--- config.mk ---
export PLATFORM = ihp-sg13g2
export DESIGN_NAME = fetch_ctrl
export DESIGN_NICKNAME = d
export VERILOG_FILES = /design/src/rtl/fetch_ctrl_pkg.sv /design/src/rtl/fetch_ctrl.sv
export SDC_FILE = /design/constraint.sdc
export NUM_CORES = 1
export LEC_CHECK = 0
export ABC_CLOCK_PERIOD_IN_PS = 1880
export BUFFER_PORTS_ARGS = -buffer_cell sg13g2_buf_4
export CAP_MARGIN = 20
export CORE_ASPECT_RATIO = 0.8
export CORE_MARGIN = 17
export CORE_UTILIZATION = 55
export CTS_BUF_LIST = sg13g2_buf_8 sg13g2_buf_16
export CTS_CLUSTER_DIAMETER = 150
export DETAILED_ROUTE_END_ITERATION = 8
export GPL_ROUTABILITY_DRIVEN = 0
export PLACE_DENSITY = 0.85
export SETUP_SLACK_MARGIN = 0.02
export SLEW_MARGIN = 20
export SYNTH_ARGS = -nofsm -noshare
export SYNTH_HDL_FRONTEND = slang
export SYNTH_SLANG_ARGS = --single-unit
export TNS_END_PERCENT = 50
--- constraint.sdc ---
create_clock -name clk -period 1.88 [get_ports clk]
set_clock_uncertainty 0.2 [all_clocks]
set_input_delay 0.188 -clock clk [delete_from_list [all_inputs] [get_ports clk]]
set_output_delay 0.188 -clock clk [all_outputs]
set_load 0.02 [all_outputs]
--- src/rtl/fetch_ctrl_pkg.sv ---
// Shared front-end types: instruction-bus request/response, reset PC and the
// fetch sequencer's state encoding.
package fetch_ctrl_pkg;

    localparam logic [63:0] PCINIT      = 64'h0000_0000_8000_0000;
    localparam int          INSTR_BYTES = 4;

    typedef struct packed {
        logic        valid;
        logic [63:0] addr;
    } ibus_req_t;

    typedef struct packed {
        logic        addr_ok;
        logic        data_ok;
        logic [31:0] data;
    } ibus_resp_t;

    typedef enum logic [1:0] {
        IDLE = 2'd0,
        ADDR = 2'd1,
        DATA = 2'd2
    } fetch_state_t;

endpackage

--- src/rtl/fetch_ctrl.sv ---
// Instruction-fetch sequencer: one ibus transaction at a time, a valid/ready
// output register for the fetched instruction, and redirect absorption.
module fetch_ctrl
    import fetch_ctrl_pkg::*;
#(
    parameter logic [63:0] RESET_PC = PCINIT
) (
    input  logic         clk,
    input  logic         reset,
    output ibus_req_t    ireq,
    input  ibus_resp_t   iresp,
    input  logic         redirect_valid,
    input  logic [63:0]  redirect_pc,
    output logic         out_valid,
    input  logic         out_ready,
    output logic [31:0]  out_instr,
    output logic [63:0]  out_pc,
    output logic         busy,
    output fetch_state_t dbg_state
);

    // Handshake: an instruction transfers on any edge where out_valid and
    // out_ready are both high; out_valid/out_instr/out_pc hold until then.
    fetch_state_t state, state_nx;
    logic [63:0]  fetch_pc, fetch_pc_nx;
    logic [63:0]  tgt_pc, tgt_pc_nx;
    logic         drop, drop_nx;
    logic         req_valid;
    logic         busy_q;
    logic         completion;
    logic         load;

    assign completion = ((state == ADDR) && iresp.addr_ok && iresp.data_ok) ||
                        ((state == DATA) && iresp.data_ok);
    assign load       = completion && !redirect_valid && !drop;

    assign ireq.valid = req_valid;
    assign ireq.addr  = fetch_pc;
    assign busy       = busy_q;
    assign dbg_state  = state;

    always_comb begin
        state_nx    = state;
        fetch_pc_nx = fetch_pc;
        tgt_pc_nx   = tgt_pc;
        drop_nx     = drop;
        case (state)
            IDLE: begin
                if (redirect_valid)
                    fetch_pc_nx = redirect_pc;
                else if (!out_valid || out_ready)
                    state_nx = ADDR;
            end
            ADDR, DATA: begin
                if (completion) begin
                    state_nx = IDLE;
                    drop_nx  = 1'b0;
                    if (redirect_valid)
                        fetch_pc_nx = redirect_pc;
                    else if (drop)
                        fetch_pc_nx = tgt_pc;
                    else
                        fetch_pc_nx = fetch_pc + 64'(INSTR_BYTES);
                end else begin
                    // Address is held until addr_ok; a redirect is parked in tgt_pc.
                    if ((state == ADDR) && iresp.addr_ok)
                        state_nx = DATA;
                    if (redirect_valid) begin
                        tgt_pc_nx = redirect_pc;
                        drop_nx   = 1'b1;
                    end
                end
            end
            default: state_nx = IDLE;
        endcase
    end

    always_ff @(posedge clk or negedge reset) begin
        if (!reset) begin
            state     <= IDLE;
            fetch_pc  <= RESET_PC;
            tgt_pc    <= '0;
            drop      <= 1'b0;
            req_valid <= 1'b0;
            busy_q    <= 1'b0;
            out_valid <= 1'b0;
            out_instr <= '0;
            out_pc    <= '0;
        end else begin
            state     <= state_nx;
            fetch_pc  <= fetch_pc_nx;
            tgt_pc    <= tgt_pc_nx;
            drop      <= drop_nx;
            req_valid <= (state_nx == ADDR);
            busy_q    <= (state_nx != IDLE);
            if (load) begin
                out_valid <= 1'b1;
                out_instr <= iresp.data;
                out_pc    <= fetch_pc;
            end else if (redirect_valid) begin
                out_valid <= 1'b0;
            end else if (out_valid && out_ready) begin
                out_valid <= 1'b0;
            end
        end
    end

endmodule

## Word-level counts from Yosys, hierarchy flattened

Index checks and enable logic that the tools add are counted.

- Latch bits: 0
- Output and inout port bits: 165
- Memories: 0
- Input port bits: 102
- RAM bits: 0
- Bits in read-only memories: 0
- Register bits: 230

- Div/mod/pow operators: 0
- Muxes and demuxes: 15
- Shifts and indexed selects: 0
- Add/subtract/negate cells: 1
- Bitwise logic cells: 1
- Equality and inequality tests: 5
- Magnitude comparators: 0
- Multipliers: 0
- Reduce and logical (&&, ||, !) cells: 20

Operators with widths:

| operator | number |
|---|---|
| two-way mux 64 bit | 4 |
| one-hot mux 64 bit (2 select lines) | 1 |
| adder 64 x 3 -> 64 bit (second input constant) | 1 |
| two-way mux 2 bit | 4 |
| logical AND 1 bit | 6 |
| AND reduction 3 bit | 2 |
| nonzero test 2 bit | 3 |
| two-way mux 1 bit | 5 |
| equality test 2 x 1 -> 1 bit (second input constant) | 2 |
| != test 2 bit (second input constant) | 2 |
| one-hot mux 2 bit (2 select lines) | 1 |
| zero test 1 bit | 3 |
| nonzero test 3 bit | 1 |
| equality test 2 bit (second input constant) | 1 |
| zero test 2 bit | 1 |
| logical OR 1 bit | 2 |
| AND reduction 2 bit | 1 |
| OR reduction 2 bit | 1 |
| inverter 1 bit | 1 |

## Longest topological paths before layout

Gate-level depths: netlist of the first run.

- Word-level depth: 7
- Gate-level depth with buffers: 10
- Gate-level depth less buffers: 6

## Worst setup path after synthesis of the first run

OpenSTA, ideal clock, no wires.

- Path kind: flip-flop to flip-flop
- Start: register fetch_pc[4]
- End: register fetch_pc[40]
- Required time: 1.556 ns
- Period minus slack after synthesis: 1.767 ns
- Arrival time: 1.443 ns
- Stages on the path, launching flop included: 8
- Slack: 0.113 ns
- Cell sequence: dfrbpq_1 buf_8 nand4_1 nor4_2 and4_1 nand4_1 and3_1 or4_1

- Word-level cells in the longest chain between the ends: 5

RTL lines:

| item | line | RTL |
|---|---|---|
| start: declaration | fetch_ctrl.sv:25 | `logic [63:0] fetch_pc, fetch_pc_nx;` |
| start signal: assignment | fetch_ctrl.sv:91 | `fetch_pc <= fetch_pc_nx;` |
| adder 64 x 3 -> 64 bit | fetch_ctrl.sv:63 | `fetch_pc_nx = fetch_pc + 64'(INSTR_BYTES);` |
| two-way mux 64 bit | fetch_ctrl.sv:60 | `else if (drop)` |
| two-way mux 64 bit | fetch_ctrl.sv:58 | `if (redirect_valid)` |
| two-way mux 64 bit | fetch_ctrl.sv:55 | `if (completion) begin` |
| one-hot mux 64 bit (2 select lines) | fetch_ctrl.sv:47 | `case (state)` |

Every way passes these cells. The select of a mux whose other input is x is not followed.
A chain may end at the register's enable or synchronous reset.

## Worst setup path after layout of the first run

- Start: register fetch_pc[5]
- End: register fetch_pc[37]

Same word-level chain as after synthesis.

==> results of run 1 <==
==> repair_timing <==
item | CTS | global route
resized for setup | 1 | 15
hold endpoints to repair | 130 | 0
hold buffers | 101 | 0
setup buffers | 0 | 11
endpoints found under the setup margin | 4 | 116
pin swaps | 0 | 11
==> per-layer routing <==
| metal | vias up | global-route usage, % |
|---|---|---|
| Metal1 | 5194 | - |
| Metal2 | 5299 | 34.1 |
| Metal3 | 704 | 23.0 |
| Metal4 | 28 | 1.30 |
| Metal5 | - | 0.0803 |
==> cell type report <==
cell class | count | area [µm²]
clock buffer | 42 | 1690
sequential | 229 | 11200
inverter | 40 | 218
multi-input combinational | 749 | 8310
timing repair buffer | 591 | 7370
fill | 1302 | 7930
==> cells in the final DEF, fill, tap and decap left out <==
cell type,count
xnor2_1,18
nor4_2,4
and2_2,1
buf_8,19
nand2_1,106
buf_2,30
and3_1,18
or3_1,1
or2_1,6
and4_1,9
dlygate4sd3_1,101
a21oi_1,96
nand2_2,1
buf_16,32
inv_1,40
xor2_1,10
a21o_1,13
or4_2,1
mux2_1,130
dfrbpq_1,226
o21ai_1,115
nor2b_2,1
nor3_2,2
and2_1,10
mux2_2,1
nor4_1,8
nor2b_1,4
and4_2,1
nor2_1,31
nand3b_1,10
nand4_1,27
dfrbpq_2,3
or4_1,4
nor3_1,15
a22oi_1,10
buf_4,270
a221oi_1,6
nand2b_1,12
buf_1,181
nand3_1,78
==> registers in the layout, summed over array words and instances (netlist names) <==
| register | count |
|---|---|
| busy | 1 |
| dbg_state | 2 |
| drop | 1 |
| fetch_pc | 64 |
| out_instr | 32 |
| out_pc | 64 |
| out_valid | 1 |
| tgt_pc | 64 |
==> how the worst min path moves through the flow <==
stage,startpoint,to,slack [ps],cells after the start
2_1_floorplan,tgt_pc[21],tgt_pc[21],60,2
3_3_place_gp,tgt_pc[61],tgt_pc[61],70,2
3_5_place_dp,tgt_pc[61],tgt_pc[61],80,2
4_1_cts,reset,out_instr[8],6,2
5_1_grt,reset,out_instr[8],6,2
6_report,reset,out_instr[8],40,2
==> power by group through the flow <==
stage	Combinational [W]	Sequential, W	Clock [W]
after floorplan	0.00269	0.0114	0
after global placement	0.00667	0.0107	0
after detailed placement	0.00682	0.0108	0
after CTS	0.00704	0.0108	0.00430
after global routing	0.00773	0.0110	0.00449
final	0.00727	0.0109	0.00433
==> critical path, stage by stage, from the launching register on <==
cell      delay (ps)
dfrbpq_1         180
nand4_1          130
buf_4            120
nor4_2           200
and4_2           320
buf_1            110
nand3_1          110
xor2_1           150
o21ai_1          130
==> stage by stage <==
step | cell area [µm²] | total power (W) | instances | utilization (%) | hold slack (ps)
detailed placement | 25300 | 0.0176 | 1497 | 69.0 | 75.8
CTS | 28700 | 0.0221 | 1640 | 78.0 | 5.51
global route | 28800 | 0.0232 | 1651 | 78.4 | 5.56
global placement | 25300 | 0.0174 | 1495 | 68.9 | 72.1
finish | 28800 | 0.0225 | 1651 | 78.4 | 36.5
floorplan | 20600 | 0.0141 | 1123 | - | 62.8
==> cell usage after synthesis (all sizes together) <==
| cell type | n |
|---|---|
| a21oi | 96 |
| nand4 | 27 |
| nor2 | 31 |
| and2 | 11 |
| buf | 105 |
| nor3 | 17 |
| nand3b | 10 |
| or3 | 1 |
| inv | 40 |
| and3 | 18 |
| or4 | 5 |
| a22oi | 10 |
| o21ai | 115 |
| a21o | 13 |
| xnor2 | 18 |
| nor4 | 12 |
| nand2b | 12 |
| xor2 | 10 |
| a221oi | 6 |
| nand3 | 78 |
| dfrbpq | 229 |
| or2 | 6 |
| mux2 | 131 |
| and4 | 10 |
| nand2 | 107 |
| nor2b | 5 |
==> cells by family after synthesis <==
group                     share of synthesized area (%)
buffers and inverters                              5.54
DFF                                                54.3
xor gates and xnor gates                           1.97
muxes                                              11.5
AOI/OAI and AO/OA                                  11.0
and+or+nand+nor                                    15.6
==> flow_summary.toml, run 1 <==
[outcome]
status = "finished clean"

[global_routing]
grt_overflow = 0
grt_pass1_wl_um = 85400
antenna_found_initial = 0
grt_pass1_vias = 11102
grt_start_max_net_pins = 9
grt.total_usage_pct = 14.3

[layout]
fin_nets = 1751
diodes = 0
area_delta_synth_final_pct = 39.5
drive_gt1_share_pct = 22.2

[setup_path]
cp_max_fo = 7
crit_start = "fetch_pc[5]"
r2r-end = "fetch_pc[37]"
worstSetupPathType = "flop to flop"
cp-endpoint = "fetch_pc[37]"
start_kind = "flop"
r2r_cells = 8
regToRegStartpoint = "fetch_pc[5]"
end_kind = "flop"
worstPathRequired_ps = 1830
regToRegSetupSlack_ps = 90
cp.arrival_ps = 1740

[run]
drv_cap = 0

[timing]
fin_ws_ps = 87.4
tightest_slew_ps = 455
drv_slew = 0
rsz0062_at_grt = "no"
relSlewSlack_pct = 81.9
post-route-period-util_pct = 95.4
setup_viol = 0
fin_setup_tns_ps = 0
drv_fanout = 0
min_period_ps = 1790
max_freq_ghz = 0.558
hold_violations = 0

[floorplanning]
core_area_um2 = 36700
dieWidth_um = 251
row_count = 45
dieArea_um2 = 52000
start_util_pct = 56.2
fp.dieH_um = 207
pin_count = 267
taps = 0

[drt]
post_drt_wl_per_cell_um = 35.2
wl_metal4_um = 4470
drt_pass1_iterations = 5
via_per_inst = 6.80
metal2Wirelength_um = 27600
top_layer_used = "Metal5"
ant_nets = 0
drtIter0Drc = 892
drc = 0
wl_metal3_um = 25800
num_vias = 11225
drt_wl_total_um = 58100

[synthesis]
yosysSeqAreaShare_pct = 54.3
netlist_area_um2 = 20600
yosys.area.top_type = "dfrbpq_1"
syn-mean-instance-area_um2 = 18.4
synth_top_area_share_pct = 54.3
yosys_warnings = 1
netlist_top_cells_area = "dfrbpq_1, mux2_1, o21ai_1"
ys_ff_latch = 229
synth_cell_type_count = 32
synth_nets = 1225
synthCells = 1123

[hold_path]
min-delay-path-class = "input pin to asynchronous set/reset pin"

[power]
power_frac_clock_pct = 19.3
combPwrFrac_pct = 32.3
ir_drop_v = 0.0157
power_density_nw_per_um2 = 780
switching_power_w = 0.00648
p_int_w = 0.0160
seq_power_share_pct = 48.4
power.leakage_nw = 796
swShare_pct = 28.9

[clocking]
insertion_delay_ps = 300
cts_buffer_depth = 3
cts_root_buffer = "buf_8"
cts_tree = "done"
cts_made_buffers = 38
htree_levels = 3
clock_sinks = 229
clk_pin_slew_ps = 20

[place]
dp_worst_setup_slack_ps = 29.0
dp_hpwl_um = 41500
numPortBuffers = 266
(Power assumes the default switching activity.)
==> inputs of run 2 (changes only) <==
--- a/config.mk
+++ b/config.mk
@@ -9,7 +9,7 @@
 export BUFFER_PORTS_ARGS = -buffer_cell sg13g2_buf_4
 export CAP_MARGIN = 20
 export CORE_ASPECT_RATIO = 0.8
-export CORE_MARGIN = 17
+export CORE_MARGIN = 20
 export CORE_UTILIZATION = 55
 export CTS_BUF_LIST = sg13g2_buf_8 sg13g2_buf_16
 export CTS_CLUSTER_DIAMETER = 150
==> run 2 against run 1 <==
Non-clock buffer count fell by 17. Critical path depth unchanged. Setup slack got worse by 44 ps. Register-to-register slack got worse by 40 ps. Routed wire length shrank 2.7%. Clock power hardly changed. Global-route usage decreased by 1.1 points. Power is 0.44% lower. Combinational power decreased by 2%. Critical endpoint is now fetch_pc[59]. Largest power group unchanged.
==> flow_summary.toml, run 2 (synthesis gave the netlist of run 1 again) <==
[outcome]
status = "finished clean"

[setup_path]
crit_slowest_cell = "or4_2"
path_delay_family = "simple AND/OR/NAND/NOR gates"
cpPeakStageDelay_ps = 280
cp_max_fo = 8
worstSetupPathType = "flop to flop"
regToRegSetupSlack_ps = 40
worstPathRequired_ps = 1850
crit_path_cell_trace = "nand4_1 -> buf_1 -> or4_2 -> nor4_2 -> buf_8 -> nand2_1 -> or4_1 -> nand4_1"
regToRegStartpoint = "fetch_pc[2]"
end_kind = "flop"
cpMostUsedCell = "nand4_1"
start_kind = "flop"
cp.arrival_ps = 1800
cp_num_buf_inv = 2
crit_start = "fetch_pc[2]"
r2r_cells = 8
r2r-end = "fetch_pc[59]"

[clocking]
insertion_delay_ps = 290
cts_tree = "done"
htree_levels = 3
clock_sinks = 229
cts_buffer_depth = 3
clk_pin_slew_ps = 30
cts_root_buffer = "buf_8"
cts_made_buffers = 38

[global_routing]
gr-usage-metal4_pct = 0.900
grt_util_metal2_pct = 31.3
grt.total_usage_pct = 13.2
busiest_layer = "Metal2"
use_metal3_pct = 21.9
grt_start_max_net_pins = 9
antenna_found_initial = 0
grt_pass1_wl_um = 82700
grt_pass1_vias = 10827
grt_overflow = 0

[place]
dp_worst_setup_slack_ps = 17.6
placed_cell_area_um2 = 25200
numPortBuffers = 266
dp_hpwl_um = 41300

[layout]
n_fill_cell = 1317
sequential_cell_area_um2 = 11200
diodes = 0
area_delta_synth_final_pct = 39.0
final_cell_mix = "buf_4, dfrbpq_1, buf_1, mux2_1, o21ai_1"
drive_gt1_share_pct = 22.0
fin_area_um2 = 28700
final_util_pct = 78.1
multi_input_comb_area_um2 = 8320
largest_registers = "fetch_pc: 64 flops, out_pc: 64 flops, tgt_pc: 64 flops"
fin_nets = 1734
layout_commonest_cell = "buf_4"

[floorplanning]
start_util_pct = 56.2
core_area_um2 = 36700
row_count = 45
pin_count = 267
fp.dieH_um = 213
taps = 0
dieWidth_um = 257
dieArea_um2 = 54700

[timing]
hold_slack_ps = 81.9
drv_slew = 0
drv_fanout = 0
post-route-period-util_pct = 97.7
hold_violations = 0
fin_ws_ps = 43.7
rsz0062_at_grt = "yes"
max_freq_ghz = 0.545
min_period_ps = 1840
tightest_slew_ps = 413
setup_viol = 0
relSlewSlack_pct = 83.5

[drt]
metal2Wirelength_um = 26700
drt_pass1_iterations = 5
ant_nets = 0
num_vias = 10866
post_drt_wl_per_cell_um = 34.6
wl_metal4_um = 3520
via_per_inst = 6.65
drt_wl_total_um = 56500
drtIter0Drc = 714
drc = 0
wl_metal3_um = 26200

[power]
power_density_nw_per_um2 = 780
power.leakage_nw = 802
power.total_w = 0.0224
ir_drop_v = 0.00766

[hold_path]
min_to = "out_pc[8]"
hp-start = "out_pc[8]"
min-delay-path-class = "flop to flop"
holdPathStages = 2

[run]
drv_cap = 0
## run 2: changes by cell type in the layout (fill, tap and decap cells not counted), moves of 2 or more
cell	change
buf_1	-12
dfrbpq_1	+2
dfrbpq_2	-2
buf_2	-7
## run 2: worst max path at each step
| stage | to | slack (ps) | depth (start not counted) |
|---|---|---|---|
| 2_1_floorplan | fetch_pc[40] | 110 | 7 |
| 3_3_place_gp | fetch_pc[55] | 80 | 7 |
| 3_5_place_dp | fetch_pc[35] | 20 | 7 |
| 4_1_cts | fetch_pc[35] | 30 | 7 |
| 5_1_grt | fetch_pc[47] | -0.9 | 8 |
| 6_report | fetch_pc[59] | 40 | 8 |
## run 2: through the flow
stage,instances,setup TNS [ps]
2_1_floorplan,1123,0
3_3_place_gp,1482,0
3_5_place_dp,1482,0
4_1_cts,1626,0
5_1_grt,1634,-0.928
6_report,1634,0
## run 2: tightest hold or removal path, stage by stage, from the launching register on
cell and delay [ps]:
dfrbpq_1 170, nand2_1 40, o21ai_1 40
## run 2: per-layer routing
layer	vias up	share of wire [%]
Metal1	5155	-
Metal2	5151	47
Metal3	552	46
Metal4	8	6.2
Metal5	-	0.094
## run 2: cell type report
type / count / area share, %
Inverter: 40 / 0.759
Multi-Input combinational cell: 749 / 29.0
Clock buffer: 42 / 5.88
Timing Repair Buffer: 574 / 25.3
Sequential cell: 229 / 39.1
## run 2: power by group
| group | internal, W | switching, W |
|---|---|---|
| sequential | 0.00972 | 0.00117 |
| clock | 0.00286 | 0.00151 |
| combinational | 0.00339 | 0.00373 |
| total | 0.0160 | 0.00640 |
## run 2: repair_timing
action | CTS | global route
setup endpoints to repair | 1 | 36
setup buffers | 0 | 8
hold buffers | 102 | 0
pin swaps | 1 | 7
resized for setup | 0 | 8
endpoints found under the hold margin | 130 | 0
==> inputs of run 3 (changes only) <==
--- a/config.mk
+++ b/config.mk
@@ -5,7 +5,7 @@
 export SDC_FILE = /design/constraint.sdc
 export NUM_CORES = 1
 export LEC_CHECK = 0
-export ABC_CLOCK_PERIOD_IN_PS = 1880
+export ABC_CLOCK_PERIOD_IN_PS = 1920
 export BUFFER_PORTS_ARGS = -buffer_cell sg13g2_buf_4
 export CAP_MARGIN = 20
 export CORE_ASPECT_RATIO = 0.8
==> constraint.sdc (replaced) <==
create_clock -name clk -period 1.92 [get_ports clk]
set_clock_uncertainty 0.2 [all_clocks]
set_input_delay 0.192 -clock clk [delete_from_list [all_inputs] [get_ports clk]]
set_output_delay 0.192 -clock clk [all_outputs]
set_load 0.02 [all_outputs]
==> run 3 against run 2 <==
Non-clock buffer count increased by 7. Maximum frequency decreased by 0.94%. Routed wire length increased by 3.8%. Largest power group unchanged.
==> flow_summary.toml, run 3 (synthesis gave the netlist of run 1 again) <==
[outcome]
status = "finished clean"

[clocking]
cts_root_buffer = "buf_8"
clock_sinks = 229
cts_buffer_depth = 3
clk_pin_slew_ps = 30
cts_tree = "done"
cts_made_buffers = 38
insertion_delay_ps = 300
htree_levels = 3

[layout]
layout_commonest_cell = "buf_4"
largest_registers = "fetch_pc: 64 flops, out_pc: 64 flops, tgt_pc: 64 flops"
final_cell_mix = "buf_4, dfrbpq_1, buf_1, mux2_1, o21ai_1"
area_delta_synth_final_pct = 39.4
final_util_pct = 78.4
fin_nets = 1741
drive_gt1_share_pct = 22.6
n_fill_cell = 1306
diodes = 0
sequential_cell_area_um2 = 11200
multi_input_comb_area_um2 = 8310

[drt]
drt_pass1_iterations = 5
drt_wl_total_um = 58700
drtIter0Drc = 905
post_drt_wl_per_cell_um = 35.8
metal2Wirelength_um = 28000
wl_metal3_um = 26100
wl_metal4_um = 4260
via_per_inst = 6.80
drc = 0
num_vias = 11158
ant_nets = 0
top_layer_used = "Metal5"

[place]
dp_hpwl_um = 41600
numPortBuffers = 266

[floorplanning]
fp.dieH_um = 213
core_area_um2 = 36700
pin_count = 267
dieArea_um2 = 54700
row_count = 45
dieWidth_um = 257
taps = 0
start_util_pct = 56.2

[timing]
drv_slew = 0
hold_violations = 0
tightest_slew_ps = 424
post-route-period-util_pct = 96.6
setup_viol = 0
drv_fanout = 0
min_period_ps = 1850
hold_slack_ps = 85.9
max_freq_ghz = 0.539
relSlewSlack_pct = 83.1

[power]
combPwrFrac_pct = 32.1
switching_power_w = 0.00634
swShare_pct = 28.8
ir_drop_v = 0.0131
seq_power_share_pct = 48.5
power_frac_clock_pct = 19.4
p_int_w = 0.0157
power.leakage_nw = 800
power_density_nw_per_um2 = 764

[setup_path]
worstPathRequired_ps = 1880
cpPeakStageDelay_ps = 250
regToRegSetupSlack_ps = 70
regToRegStartpoint = "fetch_pc[3]"
cp_max_fo = 6
worstSetupPathType = "flop to flop"
r2r-end = "fetch_pc[52]"
cp.arrival_ps = 1820
start_kind = "flop"
cpMostUsedCell = "nand4_1"
r2r_cells = 8
crit_slowest_cell = "dfrbpq_1"
end_kind = "flop"
crit_path_cell_trace = "nand4_1 -> buf_2 -> nor4_2 -> and4_1 -> buf_1 -> nand4_1 -> xor2_1 -> o21ai_1"

[run]
drv_cap = 0

[global_routing]
grt_start_max_net_pins = 9
grt_overflow = 0
antenna_found_initial = 0
grt_pass1_vias = 11083
grt_pass1_wl_um = 85700
grt.total_usage_pct = 13.8

[hold_path]
min-delay-path-class = "flop to flop"
holdPathStages = 2
hp-start = "out_pc[3]"
min_to = "out_pc[3]"
## run 3: cell count changes in the layout (fill, tap and decap cells not counted), sizes merged
cell	before	now
buf	514	520
dlygate4sd3	102	103
## run 3: how the worst max path moves through the flow
stage,endpoint,depth (start not counted),start
floorplan,fetch_pc[40],7,fetch_pc[4]
global placement,fetch_pc[49],7,fetch_pc[3]
detailed placement,fetch_pc[46],7,fetch_pc[3]
CTS,fetch_pc[49],7,fetch_pc[3]
global route,fetch_pc[40],8,fetch_pc[3]
finish,fetch_pc[52],8,fetch_pc[3]
## run 3: critical path, delay by kind of cell (launching register included)
kind                   cells  cell delay, ps
AND/OR/NAND/NOR            4             760
buffers and inverters      2             290
flip-flops                 1             250
XOR/XNOR                   1             130
AO/OA/AOI/OAI              1              80
## run 3: cell type report
cell class | instances | share of cell area, %
multi-input cells | 749 | 28.9
clock buffers | 42 | 5.86
inverters | 40 | 0.756
flip-flops and latches | 229 | 39.0
repair buffers | 581 | 25.5
## run 3: timing repair
action	4_1_cts	5_1_grt
hold buffers	103	0
cloned	0	0
setup buffers	2	5
resized for setup	0	12
pin swaps	2	3
hold endpoints to repair	131	0
endpoints found under the setup margin	8	54
## run 3: power groups by stage
stage	logic [W]	clock network, W	registers [W]
global route	0.00752	0.00442	0.0108
finish	0.00706	0.00427	0.0107
CTS	0.00689	0.00423	0.0106
global placement	0.00654	0	0.0105
detailed placement	0.00667	0	0.0106
floorplan	0.00264	0	0.0112
## run 3: per-layer routing
layer   GRT usage, %  up-vias
Metal5        0.0886        -
Metal3          22.0      661
Metal1             -     5165
Metal4         0.956       36
Metal2          33.4     5296
## run 3: through the flow
step	TNS [ps]	instance area [µm²]	setup slack (ps)	total power, W	instances
global route	-27.3	28800	-15.8	0.0228	1641
floorplan	0	20600	153	0.0138	1123
CTS	0	28700	31.6	0.0217	1636
global placement	0	25300	73.5	0.0171	1489
finish	0	28800	66.2	0.0220	1641
detailed placement	-12.4	25300	-12.4	0.0173	1489
